### config.mk
export PLATFORM = ihp-sg13g2
export DESIGN_NAME = esfa_cmd_assembler
export DESIGN_NICKNAME = d
export VERILOG_FILES = /design/src/rtl/esfa_cmd_assembler.sv
export SDC_FILE = /design/constraint.sdc
export NUM_CORES = 1
export LEC_CHECK = 0
export BUFFER_PORTS_ARGS = -buffer_cell sg13g2_buf_2
export CORE_MARGIN = 24
export CORE_UTILIZATION = 55
export CTS_BUF_LIST = sg13g2_buf_4 sg13g2_buf_8
export DETAILED_ROUTE_END_ITERATION = 12
export GPL_ROUTABILITY_DRIVEN = 0
export GPL_TIMING_DRIVEN = 1
export PLACE_DENSITY = 0.8
export SLEW_MARGIN = 20
export SYNTH_ARGS = -nofsm -noshare
export SYNTH_HDL_FRONTEND = slang
export SYNTH_SLANG_ARGS = --single-unit
### constraint.sdc
create_clock -name clk -period 1.5 [get_ports clk]
set_input_delay 0.225 -clock clk [delete_from_list [all_inputs] [get_ports clk]]
set_output_delay 0.225 -clock clk [all_outputs]
set_load 0.02 [all_outputs]
### src/rtl/esfa_cmd_assembler.sv
// Byte-stream framer for the ESFA 48-bit command word: header, six payload bytes,
// XOR checksum, inter-byte timeout, valid/ready hand-off.
module esfa_cmd_assembler #(
  parameter logic [7:0] HEADER_BYTE    = 8'hA5,
  parameter int         TIMEOUT_CYCLES = 1000,
  parameter int         CNT_W          = 16
) (
  input  logic        clk,
  input  logic        rst,
  input  logic [7:0]  byte_in,
  input  logic        byte_valid,
  output logic        byte_ready,
  output logic [47:0] cmd_data,
  output logic        cmd_valid,
  input  logic        cmd_ready,
  output logic        err_checksum,
  output logic        err_timeout,
  output logic [7:0]  frame_count
);

  typedef enum logic [1:0] {ST_IDLE, ST_COLLECT, ST_CHECK, ST_ISSUE} state_t;

  localparam logic [CNT_W-1:0] TMO_LAST = CNT_W'(TIMEOUT_CYCLES - 1);

  state_t           state, state_n;
  logic [2:0]       idx, idx_n;
  logic [7:0]       xor_acc, xor_n;
  logic [47:0]      data_n;
  logic [CNT_W-1:0] tmo_cnt, cnt_n;
  logic             ck_err_n, to_err_n;
  logic [7:0]       fc_n;
  logic             xfer;

  // Only ISSUE stalls the byte stream; every other state consumes bytes.
  assign byte_ready = (state != ST_ISSUE);
  assign cmd_valid  = (state == ST_ISSUE);
  assign xfer       = byte_valid & byte_ready;

  always_ff @(posedge clk) begin
    if (rst) begin
      state        <= ST_IDLE;
      idx          <= '0;
      xor_acc      <= '0;
      cmd_data     <= '0;
      tmo_cnt      <= '0;
      err_checksum <= 1'b0;
      err_timeout  <= 1'b0;
      frame_count  <= '0;
    end else begin
      state        <= state_n;
      idx          <= idx_n;
      xor_acc      <= xor_n;
      cmd_data     <= data_n;
      tmo_cnt      <= cnt_n;
      err_checksum <= ck_err_n;
      err_timeout  <= to_err_n;
      frame_count  <= fc_n;
    end
  end

  always_comb begin
    state_n  = state;
    idx_n    = idx;
    xor_n    = xor_acc;
    data_n   = cmd_data;
    cnt_n    = tmo_cnt;
    ck_err_n = 1'b0;
    to_err_n = 1'b0;
    fc_n     = frame_count;

    unique case (state)
      ST_IDLE: begin
        cnt_n = '0;
        if (xfer && byte_in == HEADER_BYTE) begin
          state_n = ST_COLLECT;
          idx_n   = '0;
          xor_n   = '0;
        end
      end

      ST_COLLECT: begin
        if (xfer) begin
          // Header value inside the payload is plain data; no resync.
          data_n[{idx, 3'b000} +: 8] = byte_in;
          xor_n = xor_acc ^ byte_in;
          cnt_n = '0;
          if (idx == 3'd5) state_n = ST_CHECK;
          else             idx_n   = idx + 3'd1;
        end else if (tmo_cnt == TMO_LAST) begin
          to_err_n = 1'b1;
          cnt_n    = '0;
          state_n  = ST_IDLE;
        end else begin
          cnt_n = tmo_cnt + 1'b1;
        end
      end

      ST_CHECK: begin
        if (xfer) begin
          cnt_n = '0;
          if (byte_in == xor_acc) begin
            state_n = ST_ISSUE;
          end else begin
            ck_err_n = 1'b1;
            state_n  = ST_IDLE;
          end
        end else if (tmo_cnt == TMO_LAST) begin
          to_err_n = 1'b1;
          cnt_n    = '0;
          state_n  = ST_IDLE;
        end else begin
          cnt_n = tmo_cnt + 1'b1;
        end
      end

      ST_ISSUE: begin
        // No timeout here: the command waits for the consumer indefinitely.
        if (cmd_ready) begin
          fc_n    = frame_count + 8'd1;
          state_n = ST_IDLE;
        end
      end

      default: state_n = ST_IDLE;
    endcase
  end

endmodule

==> impl_metrics.ini, run 1 <==
[status]
status = finished with violations
violations = fanout limit

[power]
share_comb_of_total_power = 0.040
pwr_density_cell_nw_per_um2 = 501
ir_drop_mv = 7.69
power_w = 0.00477
seqPwrFrac = 0.665
switchingPower_w = 0.000728
clock_power_share = 0.296
internal-power_w = 0.00404
power_leakage_nw = 288
power_switching_share = 0.153

[sta]
hold_violations = 0
slew_headroom = 0.882
fin_crit_ns = 1.38
post-route-period-util = 0.918
drv_fanout = 1
setup_viol = 0
fmaxAchievable_mhz = 726
finalMaxSlewViolations = 0
timing.hold.ws_ns = 0.0848
clock_skew_ns = 0.00332
worst_pin_slew_ns = 0.296

[cells_and_area]
synthToLayoutAreaGrowth_pct = 22.8
seq_area_um2 = 4260
fillCellCount = 652
fin_nets = 664
antenna_cells = 0
final_area_um2 = 9510
drive_gt1_frac = 0.150
multi_input_area_um2 = 3130
final_util = 0.708
layout.cells.non_filler = 659

[setup_path]
worstSetupStartpoint = state[0]
r2r-start = state[0]
end_kind = flop
ff2ff_setup_slack_ns = 0.12
reg2regPathDepth = 7
r2r-end = cmd_data[40]
crit_required_ns = 1.71
crit_arrival_ns = 1.58
endpoint = cmd_data[40]
critPathKind = flop to flop
startpoint_type = flop
cp_max_fo = 6

[placement]
port_buffers = 71
dp_cells = 632
dpl_cell_area_um2 = 9060
dp_hpwl_um = 11800

[floorplanning]
ios = 72
tapCellCount = 0
die_h_um = 167
rows = 30
die_area_um2 = 27800
fp.dieW_um = 167
core_area_um2 = 13400
start_util = 0.576

[clocking]
root_buffer = buf_4
clock-sinks = 87
cts_tree = built
ctsHoldBuffers = 0
cts_buffer_depth = 2
cts_max_level = 4
cts_buffers = 17
clkTransAtPathRegs_ns = 0.04
insertion_delay_ns = 0.33

[drt]
avgViaCountPerCell = 5.46
drtIter0Drc = 171
postRouteAntennaNets = 0
drtPass1Iterations = 4
wirelength_um = 15100
dr_wl_metal3_um = 6340
vias = 3597
drc = 0
wl_metal4_um = 513
wl_metal2_um = 8210
wire_per_inst_um = 22.8

[yosys]
yosys_register_bits = 87
netlist_area_um2 = 7750
synth_cells = 462
yosysSeqAreaShare = 0.550
synth_warnings = 1
syn-mean-instance-area_um2 = 16.8
synth_cell_types = 31

[grt]
grt_pass1_wl_um = 24400
antenna_found_initial = 0
first_global_vias = 3790
top_usage_layer = Metal2
overflow = 0
grt_usage = 0.0750
grt_use_metal3 = 0.112
grt_max_degree = 17
use_metal2 = 0.195
use_metal4 = 0.00366

[flow_run]
max-cap-violations = 0

[worst_hold_path]
holdPathStages = 2
min-delay-start = rst
hold_class = primary input to flop
## worst max-delay path: stages (launching register included)
cell and delay (ns):
dfrbpq_1 0.24, buf_1 0.16, nor2b_1 0.19, nand2_1 0.16
nor3_2 0.19, buf_1 0.17, nand2_1 0.07, a21oi_1 0.08
## placed cells by master (no fill, tap or decap), drive strengths merged, types with 6 or more instances in the layout
| master | n |
|---|---|
| a21oi | 65 |
| and2 | 6 |
| buf | 134 |
| dfrbpq | 87 |
| inv | 19 |
| nand2 | 68 |
| nand2b | 36 |
| nand3 | 7 |
| nand3b | 9 |
| nand4 | 8 |
| nor2 | 45 |
| nor2b | 6 |
| nor3 | 12 |
| o21ai | 21 |
| tiehi | 87 |
| xnor2 | 21 |
| xor2 | 10 |
## power by group through the flow
stage	sequential [W]	combinational (W)	clock [W]
floorplan	0.00320	0.000135	0
global placement	0.00320	0.000178	0
detailed placement	0.00320	0.000181	0
CTS	0.00317	0.000182	0.00144
global route	0.00317	0.000211	0.00153
finish	0.00317	0.000188	0.00141
## synth_stat cells
library cell / count / area, µm²
dfrbpq_1: 87 / 4260
nand2_1: 68 / 494
a21oi_1: 65 / 590
nor2_1: 44 / 319
nand2b_1: 36 / 327
buf_1: 25 / 181
o21ai_1: 21 / 191
xnor2_1: 21 / 305
xor2_1: 10 / 145
inv_1: 9 / 49.0
nand3b_1: 9 / 114
nand4_1: 8 / 87.1
nand3_1: 7 / 63.5
nor3_1: 7 / 63.5
buf_2: 6 / 54.4
nor2b_1: 6 / 54.4
and2_1: 5 / 45.4
nor3_2: 5 / 81.6
nor4_1: 4 / 43.5
or2_1: 4 / 36.3
or4_1: 3 / 43.5
and4_1: 2 / 29.0
or3_1: 2 / 25.4
a22oi_1: 1 / 10.8
and2_2: 1 / 10.9
buf_16: 1 / 45.4
inv_8: 1 / 18.1
mux2_1: 1 / 18.1
nor2_2: 1 / 10.9
nor4_2: 1 / 21.8
tiehi: 1 / 7.26
## registers in the layout, summed over array words and instances (netlist names)
signal,count
cmd_data,48
tmo_cnt,16
frame_count,8
xor_acc,8
idx,3
state,2
err_checksum,1
err_timeout,1
## stage by stage
stage / TNS, ns / setup slack (ns)
floorplan: 0 / 0.234
global placement: 0 / 0.147
detailed placement: 0 / 0.150
CTS: 0 / 0.138
global route: -0.000304 / -0.000304
finish: 0 / 0.123
## worst min-delay path by stage
stage	slack, ns	endpoint
5_1_grt	0.07	err_timeout
2_1_floorplan	0.30	xor_acc[0]
3_5_place_dp	0.29	cmd_data[14]
4_1_cts	0.07	err_timeout
3_3_place_gp	0.29	cmd_data[14]
6_report	0.08	err_timeout
## timing repair
item,CTS,global route
endpoints found under the setup margin,0,2
resized for setup,0,1
setup buffers,0,1
## per-layer routing
metal   vias to the layer above  share of wire
Metal4                        0          0.034
Metal5                        -              0
Metal3                       85           0.42
Metal2                     1614           0.55
Metal1                     1898              -
## cell type report
cell class,count,share of cell area
multi-input combinational,332,0.329
inverter,10,0.00706
clock buffer,17,0.0412
sequential,87,0.448
timing repair buffer,117,0.103
tie,87,0.0664
clock inverter,9,0.00515
## logic make-up after synthesis
kind of cell / after synthesis / synth area share
compound gates: 87 / 0.102
xor+xnor: 31 / 0.0581
buf+inv: 42 / 0.0450
flops: 87 / 0.550
mux: 1 / 0.00234
other cells: 1 / 0.000937
simple gates: 213 / 0.241
Note: power is estimated with default switching activity, not from simulation.
==> run 2, diff against run 1 <==
ABC_AREA = 1   (was default)
SKIP_LAST_GASP = 1   (was default)
==> run 2 against run 1 <==
The run still ends with fanout limit unresolved. Wire length fell by 4.8%. Area after synthesis is 1.9% lower. Global-route usage is essentially flat. First-iteration DRC count rose by 19%. Cell count rose by 4.2%. Sequential share of layout area rose by 0.77 points. Utilization decreased by 0.35 points. Critical path depth is 3 higher. Final area down 1.7%. Critical path type unchanged. Highest routed layer unchanged.
==> impl_metrics.ini, run 2 <==
[status]
status = finished with violations
violations = fanout limit

[sta]
finalMaxSlewViolations = 0
fin_crit_ns = 1.32
rsz0062_at_grt = no
fmaxAchievable_mhz = 756
hold_violations = 0
setup_viol = 0
tns_ns = 0
slew_headroom = 0.883
drv_fanout = 1
post-route-period-util = 0.882
clock_skew_ns = 0.00420
worst_pin_slew_ns = 0.293
timing.hold.ws_ns = 0.0570

[power]
power_switching_share = 0.192
clock_power_share = 0.264
power_leakage_nw = 289
ir_drop_mv = 8.79
pwr_density_cell_nw_per_um2 = 572
internal-power_w = 0.00432
switchingPower_w = 0.00103
share_comb_of_total_power = 0.105
seqPwrFrac = 0.631

[clocking]
postCtsSetupRepairBufs = 0
root_buffer = buf_4
clock-sinks = 87
ctsHoldBuffers = 0
cts_buffer_depth = 2
cts_buffers = 17
cts.repair.resized = 0
clkTransAtPathRegs_ns = 0.04
insertion_delay_ns = 0.34
cts_max_level = 4
cts_tree = built

[setup_path]
critPathKind = flop to flop
cpMaxStageDelayCell = dfrbpq_1
slowest_delay_ns = 0.22
end_kind = flop
cp_max_fo = 8
crit_arrival_ns = 1.53
cp_top_family = buffers and inverters
crit_required_ns = 1.71
worstPathCellList = inv_1, nor2_2, inv_1, nor2_2, inv_2, nor3_2, buf_8, buf_1, o21ai_1, a21oi_1
path_buf_inv = 5
startpoint_type = flop

[grt]
grt_usage = 0.0755
grt_max_degree = 17
first_global_vias = 3642
grt_pass1_wl_um = 23200
overflow = 0
antenna_found_initial = 0

[cells_and_area]
antenna_cells = 0
final_common_cell = inv_1
final_util = 0.704
synthToLayoutAreaGrowth_pct = 23.0
largest-register = cmd_data
fillCellCount = 648
final_cell_mix = inv_1 (99), dfrbpq_1 (87), tiehi (87)
largest_reg_flops = 48
drive_gt1_frac = 0.153
fin_nets = 692
layout.cells.non_filler = 687
reg_top3 = cmd_data (48), tmo_cnt (16)

[drt]
wire_per_inst_um = 20.9
postRouteAntennaNets = 0
avgViaCountPerCell = 5.27
drtIter0Drc = 204
drc = 0
vias = 3621
wirelength_um = 14300
drtPass1Iterations = 4

[yosys]
synth_cells = 494
synthFlopType = dfrbpq_1
yosysSeqAreaShare = 0.561
netlist_area_um2 = 7600
synth_compound_area_frac = 0.152
yosys.area.top_type = dfrbpq_1
synth_cell_types = 24
synth_mux_area_frac = 0
synth.most_common_cell = inv_1
yosys_register_bits = 87
synth_comb_area_leader = simple AND/OR/NAND/NOR gates
synth_warnings = 1
synthSimpleGateAreaFrac = 0.171
syn-mean-instance-area_um2 = 15.4
synth_top_area_frac = 0.561
synth_xor_area_frac = 0.0172
synth_top_cells_by_area = dfrbpq_1 (56%), a21oi_1 (8.1%), o21ai_1 (6.9%), inv_1 (6.4%), nand2_1 (4.5%)
synth_common_cells = inv_1 (90), dfrbpq_1 (87), a21oi_1 (68)

[floorplanning]
die_h_um = 166
tapCellCount = 0
ios = 72
fp.dieW_um = 166
die_area_um2 = 27400
rows = 30
start_util = 0.572
core_area_um2 = 13300

[placement]
dp_hpwl_um = 11300
dp_cells = 661
port_buffers = 71

[flow_run]
max-cap-violations = 0

[worst_hold_path]
hold_class = primary input to flop
run 2: final timing paths:
| check | from | end | slack [ns] | cells past startpoint |
|---|---|---|---|---|
| worst min-delay path | rst | idx[2] | 0.06 | 2 |
| worst max register to register | state[0] | cmd_data[7] | 0.18 | 10 |
| worst min register to register | cmd_data[19] | cmd_data[19] | 0.29 | 2 |
| worst max-delay path | state[0] | cmd_data[7] | 0.18 | 10 |
run 2: metrics by stage:
stage	instance area (µm²)	power, W	worst slack, ns
6_report	9350	0.00535	0.177
5_1_grt	9350	0.00556	0.0144
4_1_cts	9350	0.00538	0.167
3_5_place_dp	8910	0.00396	0.186
3_3_place_gp	8910	0.00394	0.227
2_1_floorplan	8230	0.00381	0.386
run 2: power by group through the flow:
stage,registers [W],clock network (W),logic (W)
final,0.00338,0.00141,0.000561
after detailed placement,0.00341,0,0.000552
after global placement,0.00341,0,0.000534
after CTS,0.00338,0.00145,0.000556
after global routing,0.00338,0.00155,0.000634
after floorplan,0.00343,0,0.000382
run 2: layout make-up:
class                   instances  area [µm²]  share of cell area
tie cells                      87         631              0.0675
flip-flops and latches         87        4260               0.456
clock buffers                  17         392              0.0419
multi-input cells             289        2590               0.277
clock inverters                 9        49.0             0.00524
inverters                      91         497              0.0532
repair buffers                107         929              0.0993
run 2: logic make-up after synthesis:
family / after synthesis
compound gates: 127
xor+xnor: 9
buf+inv: 117
flops: 87
other cells: 1
simple gates: 153
run 2: worst register-to-register path: cells and delay by family, from the launching register on:
family / cells / stage delay (ns)
buffers and inverters: 5 / 0.47
AND/OR/NAND/NOR: 3 / 0.37
AO/OA/AOI/OAI: 2 / 0.15
flip-flops: 1 / 0.22
run 2: per-layer routing:
metal   part of all wire  routed length (µm)  track usage
Metal3              0.42                6000        0.112
Metal2              0.54                7810        0.199
Metal5                 0                   0            0
Metal4             0.037                 532     0.000672
==> run 3, diff against run 2 <==
CAP_MARGIN = 20   (was default)
CTS_BUF_LIST = sg13g2_buf_16   (was sg13g2_buf_4 sg13g2_buf_8)
==> run 3 against run 2 <==
Setup slack worse by 0.0060 ns. Largest power group unchanged. Clock skew decreased by 0.0024 ns. Utilization increased by 2.9 points. Clock power up 69%. Final area increased by 4.1%. Global-route usage rose by 0.092 points. Via count about the same. The flow still finishes with violations (fanout limit). Critical path type unchanged. Wire length grew 1.5%. Total power up 18%. Register-to-register slack about the same. Sequential cell count unchanged. First-iteration DRC count increased by 13%.
==> impl_metrics.ini, run 3 (synthesized netlist as in run 2, its figures left out) <==
[status]
status = finished with violations
violations = fanout limit

[cells_and_area]
final_common_cell = inv_1
antenna_cells = 0
reg_top3 = cmd_data (48), tmo_cnt (16)
drive_gt1_frac = 0.153
layout.cells.non_filler = 688
final_area_um2 = 9740
largest_reg_flops = 48
final_cell_mix = inv_1 (99), dfrbpq_1 (87), tiehi (87)
final_util = 0.733
fin_nets = 693
synthToLayoutAreaGrowth_pct = 28.1
largest-register = cmd_data

[setup_path]
ff2ff_setup_slack_ns = 0.17
startpoint_type = flop
cp_max_fo = 8
r2r-end = cmd_data[0]
worstSetupStartpoint = state[0]
critPathKind = flop to flop
crit_arrival_ns = 1.41
crit_required_ns = 1.59
reg2regPathDepth = 10
r2r-start = state[0]
end_kind = flop

[grt]
antenna_found_initial = 0
grt_usage = 0.0764
overflow = 0
grt_max_degree = 17
grt_pass1_wl_um = 23500
first_global_vias = 3704

[clocking]
clkTransAtPathRegs_ns = 0.02
cts_tree = built
cts_buffers = 17
cts_max_level = 4
cts_buffer_depth = 2
insertion_delay_ns = 0.21
cts.repair.resized = 0
clock-sinks = 87
root_buffer = buf_16

[drt]
wl_metal4_um = 529
avgViaCountPerCell = 5.27
wl_metal2_um = 7950
wire_per_inst_um = 21.1
drtIter0Drc = 230
drtPass1Iterations = 4
drc = 0
vias = 3624
postRouteAntennaNets = 0
dr_wl_metal3_um = 6070
wirelength_um = 14600

[sta]
fin_crit_ns = 1.33
fmaxAchievable_mhz = 753
tns_ns = 0
finalMaxSlewViolations = 0
clock_skew_ns = 0.00181
rsz0062_at_grt = no
worst_pin_slew_ns = 0.291
hold_violations = 0
drv_fanout = 1
post-route-period-util = 0.886
setup_viol = 0
slew_headroom = 0.884

[power]
power_leakage_nw = 283
ir_drop_mv = 11.8
seqPwrFrac = 0.535
pwr_density_cell_nw_per_um2 = 650
switchingPower_w = 0.00117
share_comb_of_total_power = 0.090
power_switching_share = 0.184
internal-power_w = 0.00516
clock_power_share = 0.375

[floorplanning]
rows = 30
tapCellCount = 0
die_area_um2 = 27400
fp.dieW_um = 166
die_h_um = 166
start_util = 0.572
ios = 72
core_area_um2 = 13300

[placement]
port_buffers = 71
dp_cells = 661
dp_hpwl_um = 11300
dpl_cell_area_um2 = 8910

[worst_hold_path]
hold_class = primary input to flop
holdPathStages = 2
min-delay-start = rst
min_to = idx[2]

[flow_run]
max-cap-violations = 0
-- run 3: how the worst max path moves through the flow --
stage                           to  slack [ns]  cells after the start
floorplan               xor_acc[7]        0.39                      7
global placement        xor_acc[3]        0.23                      8
detailed placement  frame_count[6]        0.19                     10
CTS                 frame_count[6]        0.17                     10
global route        frame_count[6]        0.01                     10
finish                 cmd_data[0]        0.17                     10
-- run 3: layer usage --
metal | share of wire | vias up | track usage
Metal1 | - | 1953 | -
Metal2 | 0.55 | 1581 | 0.199
Metal4 | 0.036 | 0 | 0.00303
Metal5 | 0 | - | 0
Metal3 | 0.42 | 90 | 0.114
-- run 3: timing repair --
| item | in CTS | in global routing |
|---|---|---|
| hold buffers | 0 | 0 |
| setup buffers | 0 | 1 |
| setup endpoints to repair | 0 | 1 |
| endpoints found under the hold margin | 0 | 0 |
-- run 3: area by class of cell --
type,count,area [µm²]
sequential,87,4260
fill,592,3540
multi-input combinational,289,2590
timing repair buffer,108,936
clock buffer,17,771
tie,87,631
inverter,91,497
clock inverter,9,49.0
-- run 3: power groups by stage --
stage / Combinational (W) / Sequential [W] / Clock (W)
floorplan: 0.000382 / 0.00343 / 0
global placement: 0.000534 / 0.00341 / 0
detailed placement: 0.000552 / 0.00341 / 0
CTS: 0.000559 / 0.00339 / 0.00241
global route: 0.000642 / 0.00340 / 0.00250
finish: 0.000568 / 0.00339 / 0.00238
-- run 3: per-stage QoR --
step / hold slack, ns / worst slack (ns) / power, W
floorplan: 0.270 / 0.386 / 0.00381
global placement: 0.276 / 0.227 / 0.00394
detailed placement: 0.278 / 0.186 / 0.00396
CTS: 0.173 / 0.168 / 0.00635
global route: 0.187 / 0.0133 / 0.00654
finish: 0.184 / 0.171 / 0.00633
-- run 3: worst max-delay path, cell delays in order, from the launching register on --
cell	delay (ns)
dfrbpq_1	0.22
inv_1	0.06
nor2_2	0.10
inv_1	0.07
nor2_2	0.12
inv_2	0.08
nor3_2	0.14
buf_8	0.12
buf_1	0.14
o21ai_1	0.09
a21oi_1	0.07
